### src/rtl/updown_counter_169_if.sv
// Control/data bundle for the up/down counter: the controlling side drives the
// enables, direction, load and reload value; the counter returns state and carries.
interface updown_counter_169_if #(
    parameter int W = 4
);
    logic         LD_L;
    logic         ENP;
    logic         ENT;
    logic         UP;
    logic         ARL;
    logic [W-1:0] D;
    logic [W-1:0] Q;
    logic         RCO;
    logic         TCP;

    modport master (
        output LD_L, ENP, ENT, UP, ARL, D,
        input  Q, RCO, TCP
    );

    modport slave (
        input  LD_L, ENP, ENT, UP, ARL, D,
        output Q, RCO, TCP
    );
endinterface

### src/rtl/updown_counter_169.sv
// Cascadable W-bit up/down counter with parallel load, auto-reload down mode,
// combinational ripple carry/borrow and a registered terminal-count pulse.
module updown_counter_169 #(
    parameter int W = 4
) (
    input logic                 CLK,
    input logic                 CLR_L,
    updown_counter_169_if.slave bus
);
    logic [W-1:0] q;
    logic         tcp;
    logic         term;

    // Terminal state depends on the live direction so RCO follows UP between edges.
    assign term = bus.UP ? (q == {W{1'b1}}) : (q == {W{1'b0}});

    always_ff @(posedge CLK or negedge CLR_L) begin
        if (!CLR_L) begin
            q   <= '0;
            tcp <= 1'b0;
        end else if (!bus.LD_L) begin
            q   <= bus.D;
            tcp <= 1'b0;
        end else if (bus.ENP && bus.ENT) begin
            tcp <= term;
            if (bus.UP) begin
                q <= q + W'(1);
            end else if (bus.ARL && term) begin
                q <= bus.D;
            end else begin
                q <= q - W'(1);
            end
        end else begin
            tcp <= 1'b0;
        end
    end

    assign bus.Q   = q;
    assign bus.TCP = tcp;
    assign bus.RCO = bus.ENT & term;
endmodule

### src/flat_wrapper.sv
// flat-port wrapper written by rule: the top's interface ports become plain ports
module updown_counter_169_flat 
#(
    parameter int W = 4
)
  (CLK, CLR_L, bus_LD_L, bus_ENP, bus_ENT, bus_UP, bus_ARL, bus_D, bus_Q, bus_RCO, bus_TCP);
  updown_counter_169_if #(.W(W)) bus_i ();
  input logic CLK;
  input logic CLR_L;
  input wire logic [$bits(bus_i.LD_L)-1:0] bus_LD_L;
  input wire logic [$bits(bus_i.ENP)-1:0] bus_ENP;
  input wire logic [$bits(bus_i.ENT)-1:0] bus_ENT;
  input wire logic [$bits(bus_i.UP)-1:0] bus_UP;
  input wire logic [$bits(bus_i.ARL)-1:0] bus_ARL;
  input wire logic [$bits(bus_i.D)-1:0] bus_D;
  output wire logic [$bits(bus_i.Q)-1:0] bus_Q;
  output wire logic [$bits(bus_i.RCO)-1:0] bus_RCO;
  output wire logic [$bits(bus_i.TCP)-1:0] bus_TCP;
  assign bus_i.LD_L = bus_LD_L;
  assign bus_i.ENP = bus_ENP;
  assign bus_i.ENT = bus_ENT;
  assign bus_i.UP = bus_UP;
  assign bus_i.ARL = bus_ARL;
  assign bus_i.D = bus_D;
  assign bus_Q = bus_i.Q;
  assign bus_RCO = bus_i.RCO;
  assign bus_TCP = bus_i.TCP;
  updown_counter_169 #(.W(W)) u_core (.CLK(CLK), .CLR_L(CLR_L), .bus(bus_i));
endmodule
### config.mk
export PLATFORM = ihp-sg13g2
export DESIGN_NAME = updown_counter_169_flat
export DESIGN_NICKNAME = d
export VERILOG_FILES = /design/src/rtl/updown_counter_169_if.sv /design/src/rtl/updown_counter_169.sv /design/src/flat_wrapper.sv
export SDC_FILE = /design/constraint.sdc
export NUM_CORES = 1
export LEC_CHECK = 0
export BUFFER_PORTS_ARGS = -buffer_cell sg13g2_buf_2
export CAP_MARGIN = 10
export CORE_AREA = 18 18 81 84
export CTS_BUF_LIST = sg13g2_buf_8
export DETAILED_ROUTE_END_ITERATION = 16
export DIE_AREA = 0 0 99 102
export GPL_ROUTABILITY_DRIVEN = 0
export PLACE_DENSITY = 0.36
export REMOVE_ABC_BUFFERS = 1
export SLEW_MARGIN = 10
export SYNTH_ARGS = -nofsm -noshare
export SYNTH_HDL_FRONTEND = slang
export SYNTH_SLANG_ARGS = --single-unit
### constraint.sdc
create_clock -name CLK -period 1.1 [get_ports CLK]
set_input_delay 0.165 -clock CLK [delete_from_list [all_inputs] [get_ports CLK]]
set_output_delay 0.165 -clock CLK [all_outputs]
set_load 0.03 [all_outputs]
==> results of run 1 <==
[worst max-delay path by stage]
stage / cells past startpoint / slack (ns) / start / to
CTS: 4 / 0.01 / u_core.bus.Q[2] / bus_RCO
finish: 4 / 0.04 / u_core.bus.Q[1] / bus_RCO
detailed placement: 4 / 0.12 / u_core.bus.Q[1] / bus_RCO
global placement: 4 / 0.09 / u_core.bus.Q[1] / bus_RCO
global route: 4 / -0.02 / u_core.bus.Q[1] / bus_RCO
floorplan: 3 / 0.05 / u_core.bus.Q[1] / bus_RCO
[synth_stat cells, drive strengths merged (3+ instances only)]
cell type / number
nor4: 3
nand2: 3
nand2b: 4
a221oi: 3
buf: 4
inv: 3
dfrbpq: 5
nand3: 5
a21oi: 6
nor2: 3
o21ai: 4
[cells by family (layout without fill, tap and decap cells)]
family	count (synthesis)	after routing
and+or+nand+nor	26	26
AOI/OAI and AO/OA	15	15
buffers and inverters	7	31
DFF	5	5
xor gates and xnor gates	3	3
muxes	1	1
[state kept, by name (all words and copies together) (netlist names)]
name            count
u_core.bus.Q        4
u_core.bus.TCP      1
[per-layer routing]
metal / GRT usage (%) / wire (um)
Metal2: 6.63 / 1050
Metal3: 5.17 / 985
Metal4: 0 / 14
Metal5: 0 / 0
[layout make-up]
cell class	instances	area (um2)	area share, %
multi-input combinational	45	486	46.9
sequential	5	250	24.2
timing repair buffer	24	205	19.8
clock buffer	3	70.8	6.83
inverter	3	18.1	1.75
clock inverter	1	5.44	0.525
[power by group]
| part | internal (mW) | switching [mW] |
|---|---|---|
| Combinational | 0.0661 | 0.0848 |
| Clock | 0.202 | 0.0622 |
| Sequential | 0.267 | 0.0219 |
| Total | 0.536 | 0.169 |
[layout by cell type, fill, tap and decap left out, types with 2 or more instances in the layout]
| master | count |
|---|---|
| a221oi_1 | 3 |
| dfrbpq_1 | 2 |
| dfrbpq_2 | 3 |
| nand3b_1 | 2 |
| buf_2 | 17 |
| o21ai_1 | 4 |
| nor3_1 | 2 |
| nor2_1 | 3 |
| nand3_1 | 5 |
| a21o_1 | 2 |
| nor4_2 | 2 |
| buf_8 | 3 |
| nand2_1 | 3 |
| xor2_1 | 2 |
| inv_1 | 3 |
| nand2b_1 | 4 |
| a21oi_1 | 6 |
| buf_1 | 7 |
[per-stage QoR]
step | TNS (ns) | utilization (%)
after floorplan | 0 | -
after global placement | 0 | 23.6
after detailed placement | 0 | 23.6
after CTS | 0 | 25.5
after global routing | -0.0171 | 25.8
final | 0 | 25.8
[worst max-delay path, stage by stage, from the launching register on]
cell and delay [ns]:
dfrbpq_2 0.23, nand4_1 0.17, o21ai_1 0.15, and2_1 0.11, buf_2 0.11
[timing repair]
action,CTS,global route
resized for setup,1,3
setup buffers,0,1
pin swaps,0,2
hold endpoints to repair,0,0
cloned,0,0
setup endpoints to repair,1,1
==> qor.yml, run 1 <==
grt_first_pass_wirelength_mm: 3.18
drv_fanout: 0
ys.warnings.count: 1
path_class: "register to output pin"
p_per_area_nw_per_um2: 680
cts_tree: "built"
num_antenna_cells: 0
core_area_um2: 4010
ir_drop_mv: 1.60
synthXorXnorAreaFrac_pct: 5.13
min_period_ns: 1.06
fillers: 291
slew_headroom_pct: 92.2
synthFlopType: "dfrbpq_1"
grt_overflow: 0
synth_comb_area_leader: "simple AND/OR/NAND/NOR gates"
synth_seq_cells: 5
holdPathStages: 3
wirelength_mm: 2.05
dpl.cell_count: 76
drt_first_pass_iters: 4
avgSynthCellArea_um2: 14.9
cts.sinks: 5
synth_cell_types: 24
place_area_um2: 945
via_per_inst: 5.99
layout_setup_ws_ns: 0.0369
arrival_ns: 0.90
netlist.area_leader.share_pct: 28.8
synth_area_um2: 849
status: "finished clean"
min_path_type: "primary input to register"
clock_skew_ns: 0.000384
std_cell_rows: 17
synthTopCellsByArea: "dfrbpq_1 29%, a21oi_1 6.4%, buf_8 5.6%, buf_16 5.3%, nand3_1 5.3%"
hold_violations: 0
num_io_pins: 17
yosys-mux-area-fraction_pct: 2.14
worstMarginPinSlew_ns: 0.195
drive_gt1_share_pct: 32.1
crit_path_start_kind: "register"
min_to: "u_core.bus.Q[0]"
max-cap-violations: 0
n_tap_cell: 0
r2r_start: "u_core.bus.Q[1]"
postRouteAntennaNets: 0
ys_seq_area_share_pct: 28.8
die-area_um2: 10100
slew_violations: 0
grt_max_degree: 9
leakage_nw: 190
fin_crit_sh_pct: 96.6
start_util_pct: 21.2
grt_pass1_vias: 503
antenna_found_initial: 0
drc: 0
cts_root_buf: "buf_8"
fin_nets: 93
ctsHoldBuffers: 0
final_area_um2: 1040
numCtsBuffers: 3
yosys.area_share.simple_pct: 31.2
synth_largest_area_cell: "dfrbpq_1"
holdCritStartpoint: "bus_D[0]"
syn_to_final_growth_pct: 22.0
path_max_fanout: 8
syn_inst: 57
wire_per_inst_um: 25.3
max_freq_ghz: 0.941
place_ws_ns: 0.118
r2r_cells: 5
numPortBuffers: 16
critPathRequiredTime_ns: 0.94
r2r_setup_slack_ns: 0.18
gr-usage-all-layers_pct: 2.92
clk_path_buf_depth: 2
power_uw: 705
hold_slack_ns: 0.210
clk_pin_slew_ns: 0.02
stdcell_count: 81
cts_max_level: 1
route.vias.total: 485
place_hpwl_mm: 1.69
insertion_delay_ns: 0.12
die_w_um: 99
cp-end-kind: "output pin"
final-setup-viol-count: 0
rr_endpoint: "u_core.bus.Q[3]"
first_iter_violations: 17
die_h_um: 102
synth_compound_area_share_pct: 18.8
Power figures use the tool's default switching activity.
==> run 2, diff against run 1 <==
--- a/config.mk
+++ b/config.mk
@@ -7,12 +7,14 @@
 export LEC_CHECK = 0
 export BUFFER_PORTS_ARGS = -buffer_cell sg13g2_buf_2
 export CAP_MARGIN = 10
+export CELL_PAD_IN_SITES_DETAIL_PLACEMENT = 0
+export CELL_PAD_IN_SITES_GLOBAL_PLACEMENT = 1
 export CORE_AREA = 18 18 81 84
 export CTS_BUF_LIST = sg13g2_buf_8
 export DETAILED_ROUTE_END_ITERATION = 16
 export DIE_AREA = 0 0 99 102
 export GPL_ROUTABILITY_DRIVEN = 0
-export PLACE_DENSITY = 0.36
+export PLACE_DENSITY_LB_ADDON = 0.12
 export REMOVE_ABC_BUFFERS = 1
 export SLEW_MARGIN = 10
 export SYNTH_ARGS = -nofsm -noshare
==> qor.yml, run 2 (same netlist as run 1, synthesis figures left out) <==
wirelength_mm: 2.01  # was 2.05 mm
ctsHoldBuffers: 0  # unchanged
start_util_pct: 21.2  # unchanged
arrival_ns: 0.87  # was 0.90 ns
slew_headroom_pct: 92.1  # was 92.2%
most-common-layout-cells: "15 x buf_2, 12 x buf_1, 6 x a21oi_1"  # was 17 x buf_2, 7 x buf_1, 6 x a21oi_1
holdPathStages: 3  # unchanged
max-cap-violations: 0  # unchanged
cts_tree: "built"  # unchanged
path_class: "register to output pin"  # unchanged
path_max_fanout: 6  # was 8
n_tap_cell: 0  # unchanged
ir_drop_mv: 3.48  # was 1.60 mV
r2r_cells: 5  # unchanged
crit_start: "u_core.bus.Q[0]"  # was u_core.bus.Q[1]
cts_max_level: 1  # unchanged
die_h_um: 102  # unchanged
min_to: "u_core.bus.Q[0]"  # unchanged
postRouteAntennaNets: 0  # unchanged
rr_endpoint: "u_core.bus.Q[1]"  # was u_core.bus.Q[3]
cp_top_family: "simple AND/OR/NAND/NOR gates"  # unchanged
max_freq_ghz: 0.967  # was 0.941 GHz
r2r_start: "u_core.bus.Q[0]"  # was u_core.bus.Q[1]
min_period_ns: 1.03  # was 1.06 ns
cts.sinks: 5  # unchanged
holdCritStartpoint: "bus_D[0]"  # unchanged
insertion_delay_ns: 0.12  # about the same
max_stage_delay_ns: 0.21  # was 0.23 ns
critical_path.cell_chain: "nand4_1, o21ai_1, and2_1, buf_8"  # was nand4_1, o21ai_1, and2_1, buf_2
slew_violations: 0  # unchanged
fin_nets: 97  # was 93
grt_max_degree: 9  # unchanged
status: "finished clean"  # unchanged
crit_path_top_delay_cell: "dfrbpq_2"  # unchanged
place_hpwl_mm: 1.66  # was 1.69 mm
rsz0062_at_grt: "true"
drc: 0  # unchanged
fillers: 297  # was 291
hold_violations: 0  # unchanged
clk_pin_slew_ns: 0.02  # about the same
power_uw: 707  # was 705 uW
cp-end-kind: "output pin"  # unchanged
die-area_um2: 10100  # unchanged
num_io_pins: 17  # unchanged
largest_reg_flops: 4  # unchanged
syn_to_final_growth_pct: 26.5  # was 22.0%
drv_fanout: 0  # unchanged
p_per_area_nw_per_um2: 659  # was 680 nW/um2
numPortBuffers: 16  # unchanged
min_path_type: "primary input to register"  # unchanged
grt_pass1_vias: 505  # was 503
hold_slack_ns: 0.218  # was 0.210 ns
std_cell_rows: 17  # unchanged
drive_gt1_share_pct: 27.1  # was 32.1%
num_antenna_cells: 0  # unchanged
die_w_um: 99  # unchanged
layout_commonest_cell: "buf_2"  # unchanged
leakage_nw: 185  # was 190 nW
worst-path-buf-inv: 1  # unchanged
via_per_inst: 5.81  # was 5.99
fin_crit_sh_pct: 94.0  # was 96.6%
multi_input_area_um2: 486  # unchanged
final-setup-viol-count: 0  # unchanged
drt_first_pass_iters: 4  # unchanged
antenna_found_initial: 0  # unchanged
grt_first_pass_wirelength_mm: 3.30  # was 3.18 mm
regArea_um2: 249  # was 250 um2
numCtsBuffers: 3  # unchanged
worstMarginPinSlew_ns: 0.198  # was 0.195 ns
clock_skew_ns: 0.000337  # was 0.000384 ns
route.vias.total: 494  # was 485
crit_path_start_kind: "register"  # unchanged
first_iter_violations: 19  # was 17
wire_per_inst_um: 23.6  # was 25.3 um
critPathRequiredTime_ns: 0.94  # about the same
cts_root_buf: "buf_8"  # unchanged
gr-usage-all-layers_pct: 3.01  # was 2.92%
r2r_setup_slack_ns: 0.13  # was 0.18 ns
core_area_um2: 4010  # unchanged
clk_path_buf_depth: 2  # unchanged
grt_overflow: 0  # unchanged
run 2: cell types whose count changed in the layout (fill, tap and decap cells not counted), sizes merged:
| cell | before | now |
|---|---|---|
| buf | 27 | 31 |
run 2: power breakdown:
part	total (mW)	internal (mW)	switching, mW
clock	0.264	0.202	0.0615
sequential	0.281	0.266	0.0157
combinational	0.162	0.0707	0.0913
total	0.707	0.539	0.169
run 2: worst max-delay path by stage:
stage / to / slack, ns / cells after the start
6_report: bus_RCO / 0.07 / 4
5_1_grt: bus_RCO / -0.009 / 4
4_1_cts: bus_RCO / 0.02 / 5
3_5_place_dp: u_core.bus.Q[1] / 0.08 / 5
3_3_place_gp: u_core.bus.Q[1] / 0.03 / 5
2_1_floorplan: bus_RCO / 0.05 / 3
run 2: area by class of cell:
type | count | area share [%]
clock buffers | 3 | 6.59
inverters | 3 | 1.52
multi-input cells | 45 | 45.3
flip-flops and latches | 5 | 23.1
repair buffers | 28 | 23.0
clock inverters | 1 | 0.507
run 2: what timing repair did:
action | in CTS | in global routing
resized for setup | 0 | 4
setup buffers | 0 | 3
setup endpoints to repair | 0 | 2
run 2: layer usage:
metal / share of wire [%] / wire length, um / vias up / track usage (%)
Metal5: 0 / 0 / - / 0
Metal1: - / - / 267 / -
Metal2: 53 / 1060 / 225 / 7.33
Metal4: 0.15 / 3 / 0 / 0
Metal3: 47 / 942 / 2 / 4.94
run 2: worst reg2reg max path, stage by stage, from the launching register on:
cell      delay, ns
dfrbpq_2       0.21
buf_1          0.18
xor2_1         0.15
nor2_1         0.05
xnor2_1        0.10
a221oi_1       0.15
run 2: stage by stage:
step	TNS (ns)	area, um2	instances	utilization [%]	worst slack (ns)
final	0	1070	85	26.8	0.0663
after detailed placement	0	958	78	23.9	0.0794
after global routing	-0.00879	1070	85	26.8	-0.00879
after CTS	0	1030	82	25.8	0.0247
after global placement	0	958	78	23.9	0.0345
after floorplan	0	748	53	-	0.0525
==> run 3, diff against run 2 <==
--- a/config.mk
+++ b/config.mk
@@ -9,10 +9,10 @@
 export CAP_MARGIN = 10
 export CELL_PAD_IN_SITES_DETAIL_PLACEMENT = 0
 export CELL_PAD_IN_SITES_GLOBAL_PLACEMENT = 1
-export CORE_AREA = 18 18 81 84
+export CORE_AREA = 30 30 93 96
 export CTS_BUF_LIST = sg13g2_buf_8
 export DETAILED_ROUTE_END_ITERATION = 16
-export DIE_AREA = 0 0 99 102
+export DIE_AREA = 0 0 123 126
 export GPL_ROUTABILITY_DRIVEN = 0
 export PLACE_DENSITY_LB_ADDON = 0.12
 export REMOVE_ABC_BUFFERS = 1
==> qor.yml, run 3 (same netlist as run 1, synthesis figures left out) <==
cts_root_buf: "buf_8"  # unchanged
ctsHoldBuffers: 0  # unchanged
use_metal4_pct: 0  # unchanged
n_tap_cell: 0  # unchanged
finalSetupTns_ns: 0  # unchanged
clk_path_buf_depth: 2  # unchanged
cts_tree: "built"  # unchanged
fin_crit_sh_pct: 93.3  # was 94.0%
arrival_ns: 0.86  # was 0.87 ns
cp-end-kind: "output pin"  # unchanged
busiest_layer: "Metal2"  # unchanged
grt_overflow: 0  # unchanged
num_antenna_cells: 0  # unchanged
final-setup-viol-count: 0  # unchanged
die_h_um: 126  # was 102 um
worst-path-buf-inv: 1  # unchanged
wirelength_mm: 2.32  # was 2.01 mm
p_per_area_nw_per_um2: 663  # was 659 nW/um2
power_uw: 714  # was 707 uW
stdcell_count: 85  # unchanged
ir_drop_mv: 4.27  # was 3.48 mV
fillers: 293  # was 297
multi_input_area_um2: 486  # unchanged
hold_slack_ns: 0.206  # was 0.218 ns
grt_first_pass_wirelength_mm: 3.52  # was 3.30 mm
wire_per_inst_um: 27.2  # was 23.6 um
crit_path_top_delay_cell: "dfrbpq_2"  # unchanged
grt_max_degree: 9  # unchanged
regArea_um2: 249  # unchanged
largest_reg_flops: 4  # unchanged
min_period_ns: 1.03  # about the same
max_freq_ghz: 0.974  # was 0.967 GHz
dpl.cell_count: 78  # unchanged
syn_to_final_growth_pct: 26.7  # was 26.5%
drive_gt1_share_pct: 28.2  # was 27.1%
path_class: "register to output pin"  # unchanged
slew_headroom_pct: 93.5  # was 92.1%
rsz0062_at_grt: "true"  # unchanged
path_max_fanout: 6  # unchanged
crit_path_start_kind: "register"  # unchanged
layout_commonest_cell: "buf_2"  # unchanged
route.vias.total: 479  # was 494
drv_fanout: 0  # unchanged
layout_setup_ws_ns: 0.0735  # was 0.0663 ns
leakage_nw: 186  # was 185 nW
place_hpwl_mm: 1.98  # was 1.66 mm
cp_top_family: "simple AND/OR/NAND/NOR gates"  # unchanged
via_per_inst: 5.64  # was 5.81
numPortBuffers: 16  # unchanged
max-cap-violations: 0  # unchanged
most-common-layout-cells: "15 x buf_2, 12 x buf_1, 6 x a21oi_1"  # unchanged
antenna_found_initial: 0  # unchanged
first_iter_violations: 27  # was 19
postRouteAntennaNets: 0  # unchanged
clock_skew_ns: 0.00193  # was 0.000337 ns
die-area_um2: 15500  # was 10,100 um2
critical_path.cell_chain: "nand4_1, o21ai_1, and2_1, buf_8"  # unchanged
drt_first_pass_iters: 4  # unchanged
min_path_type: "primary input to register"  # unchanged
clk_pin_slew_ns: 0.02  # about the same
cts_max_level: 1  # unchanged
numCtsBuffers: 3  # unchanged
status: "finished clean"  # unchanged
insertion_delay_ns: 0.12  # about the same
drc: 0  # unchanged
num_io_pins: 17  # unchanged
std_cell_rows: 17  # unchanged
fin_nets: 97  # unchanged
core_area_um2: 4010  # unchanged
grt.metal2_usage_pct: 5.56  # was 7.33%
gr-usage-all-layers_pct: 2.12  # was 3.01%
hold_violations: 0  # unchanged
grt_pass1_vias: 501  # was 505
max_stage_delay_ns: 0.21  # about the same
worstMarginPinSlew_ns: 0.162  # was 0.198 ns
die_w_um: 123  # was 99 um
start_util_pct: 21.2  # unchanged
critPathRequiredTime_ns: 0.94  # about the same
cts.sinks: 5  # unchanged
grtUsagemetal3_pct: 3.22  # was 4.94%
slew_violations: 0  # unchanged
place_ws_ns: 0.119  # was 0.0794 ns
[run 3: cell count changes in the layout (fill, tap and decap cells not counted)]
cell,change
inv_1,-1
inv_2,+1
[run 3: metrics by stage]
| stage | utilization, % | area [um2] |
|---|---|---|
| after floorplan | - | 748 |
| after CTS | 25.8 | 1030 |
| final | 26.8 | 1080 |
| after global routing | 26.8 | 1080 |
| after detailed placement | 23.9 | 958 |
| after global placement | 23.9 | 958 |
[run 3: power breakdown]
part / switching (mW) / total [mW] / internal (mW)
Clock: 0.0656 / 0.268 / 0.202
Combinational: 0.0912 / 0.164 / 0.0726
Sequential: 0.0163 / 0.282 / 0.265
[run 3: area by class of cell]
type                            instances  share of cell area (%)
Clock buffer                            3                    6.58
Clock inverter                          1                   0.506
Inverter                                3                    1.69
Multi-Input combinational cell         45                    45.2
Sequential cell                         5                    23.1
Timing Repair Buffer                   28                    22.9
[run 3: per-layer routing]
| metal | part of all wire [%] | vias up | wire (um) |
|---|---|---|---|
| Metal4 | 0.086 | 0 | 2 |
| Metal2 | 60 | 209 | 1390 |
| Metal3 | 40 | 2 | 925 |
| Metal1 | - | 268 | - |
| Metal5 | 0 | - | 0 |
[run 3: path summary, 6_finish.rpt]
path                            startpoint               to  slack (ns)  cells after the start
hold / removal                    bus_D[0]  u_core.bus.Q[0]        0.21                      3
hold reg to reg            u_core.bus.Q[0]  u_core.bus.Q[2]        0.44                      3
setup reg to reg           u_core.bus.Q[0]  u_core.bus.Q[3]        0.21                      5
max in group asynchronous            CLR_L   u_core.bus.TCP        0.81                      1
min in group asynchronous            CLR_L  u_core.bus.Q[0]        0.27                      1
setup / recovery           u_core.bus.Q[2]          bus_RCO        0.07                      4
[run 3: timing repair]
item,in CTS,in global routing
setup buffers,0,3
resized for setup,0,5
setup endpoints to repair,0,1
[run 3: worst register-to-register path: stages, from the launching register on]
cell,delay (ns)
dfrbpq_2,0.20
nor4_2,0.18
buf_1,0.13
and3_1,0.14
nor4_1,0.05
a21oi_1,0.07
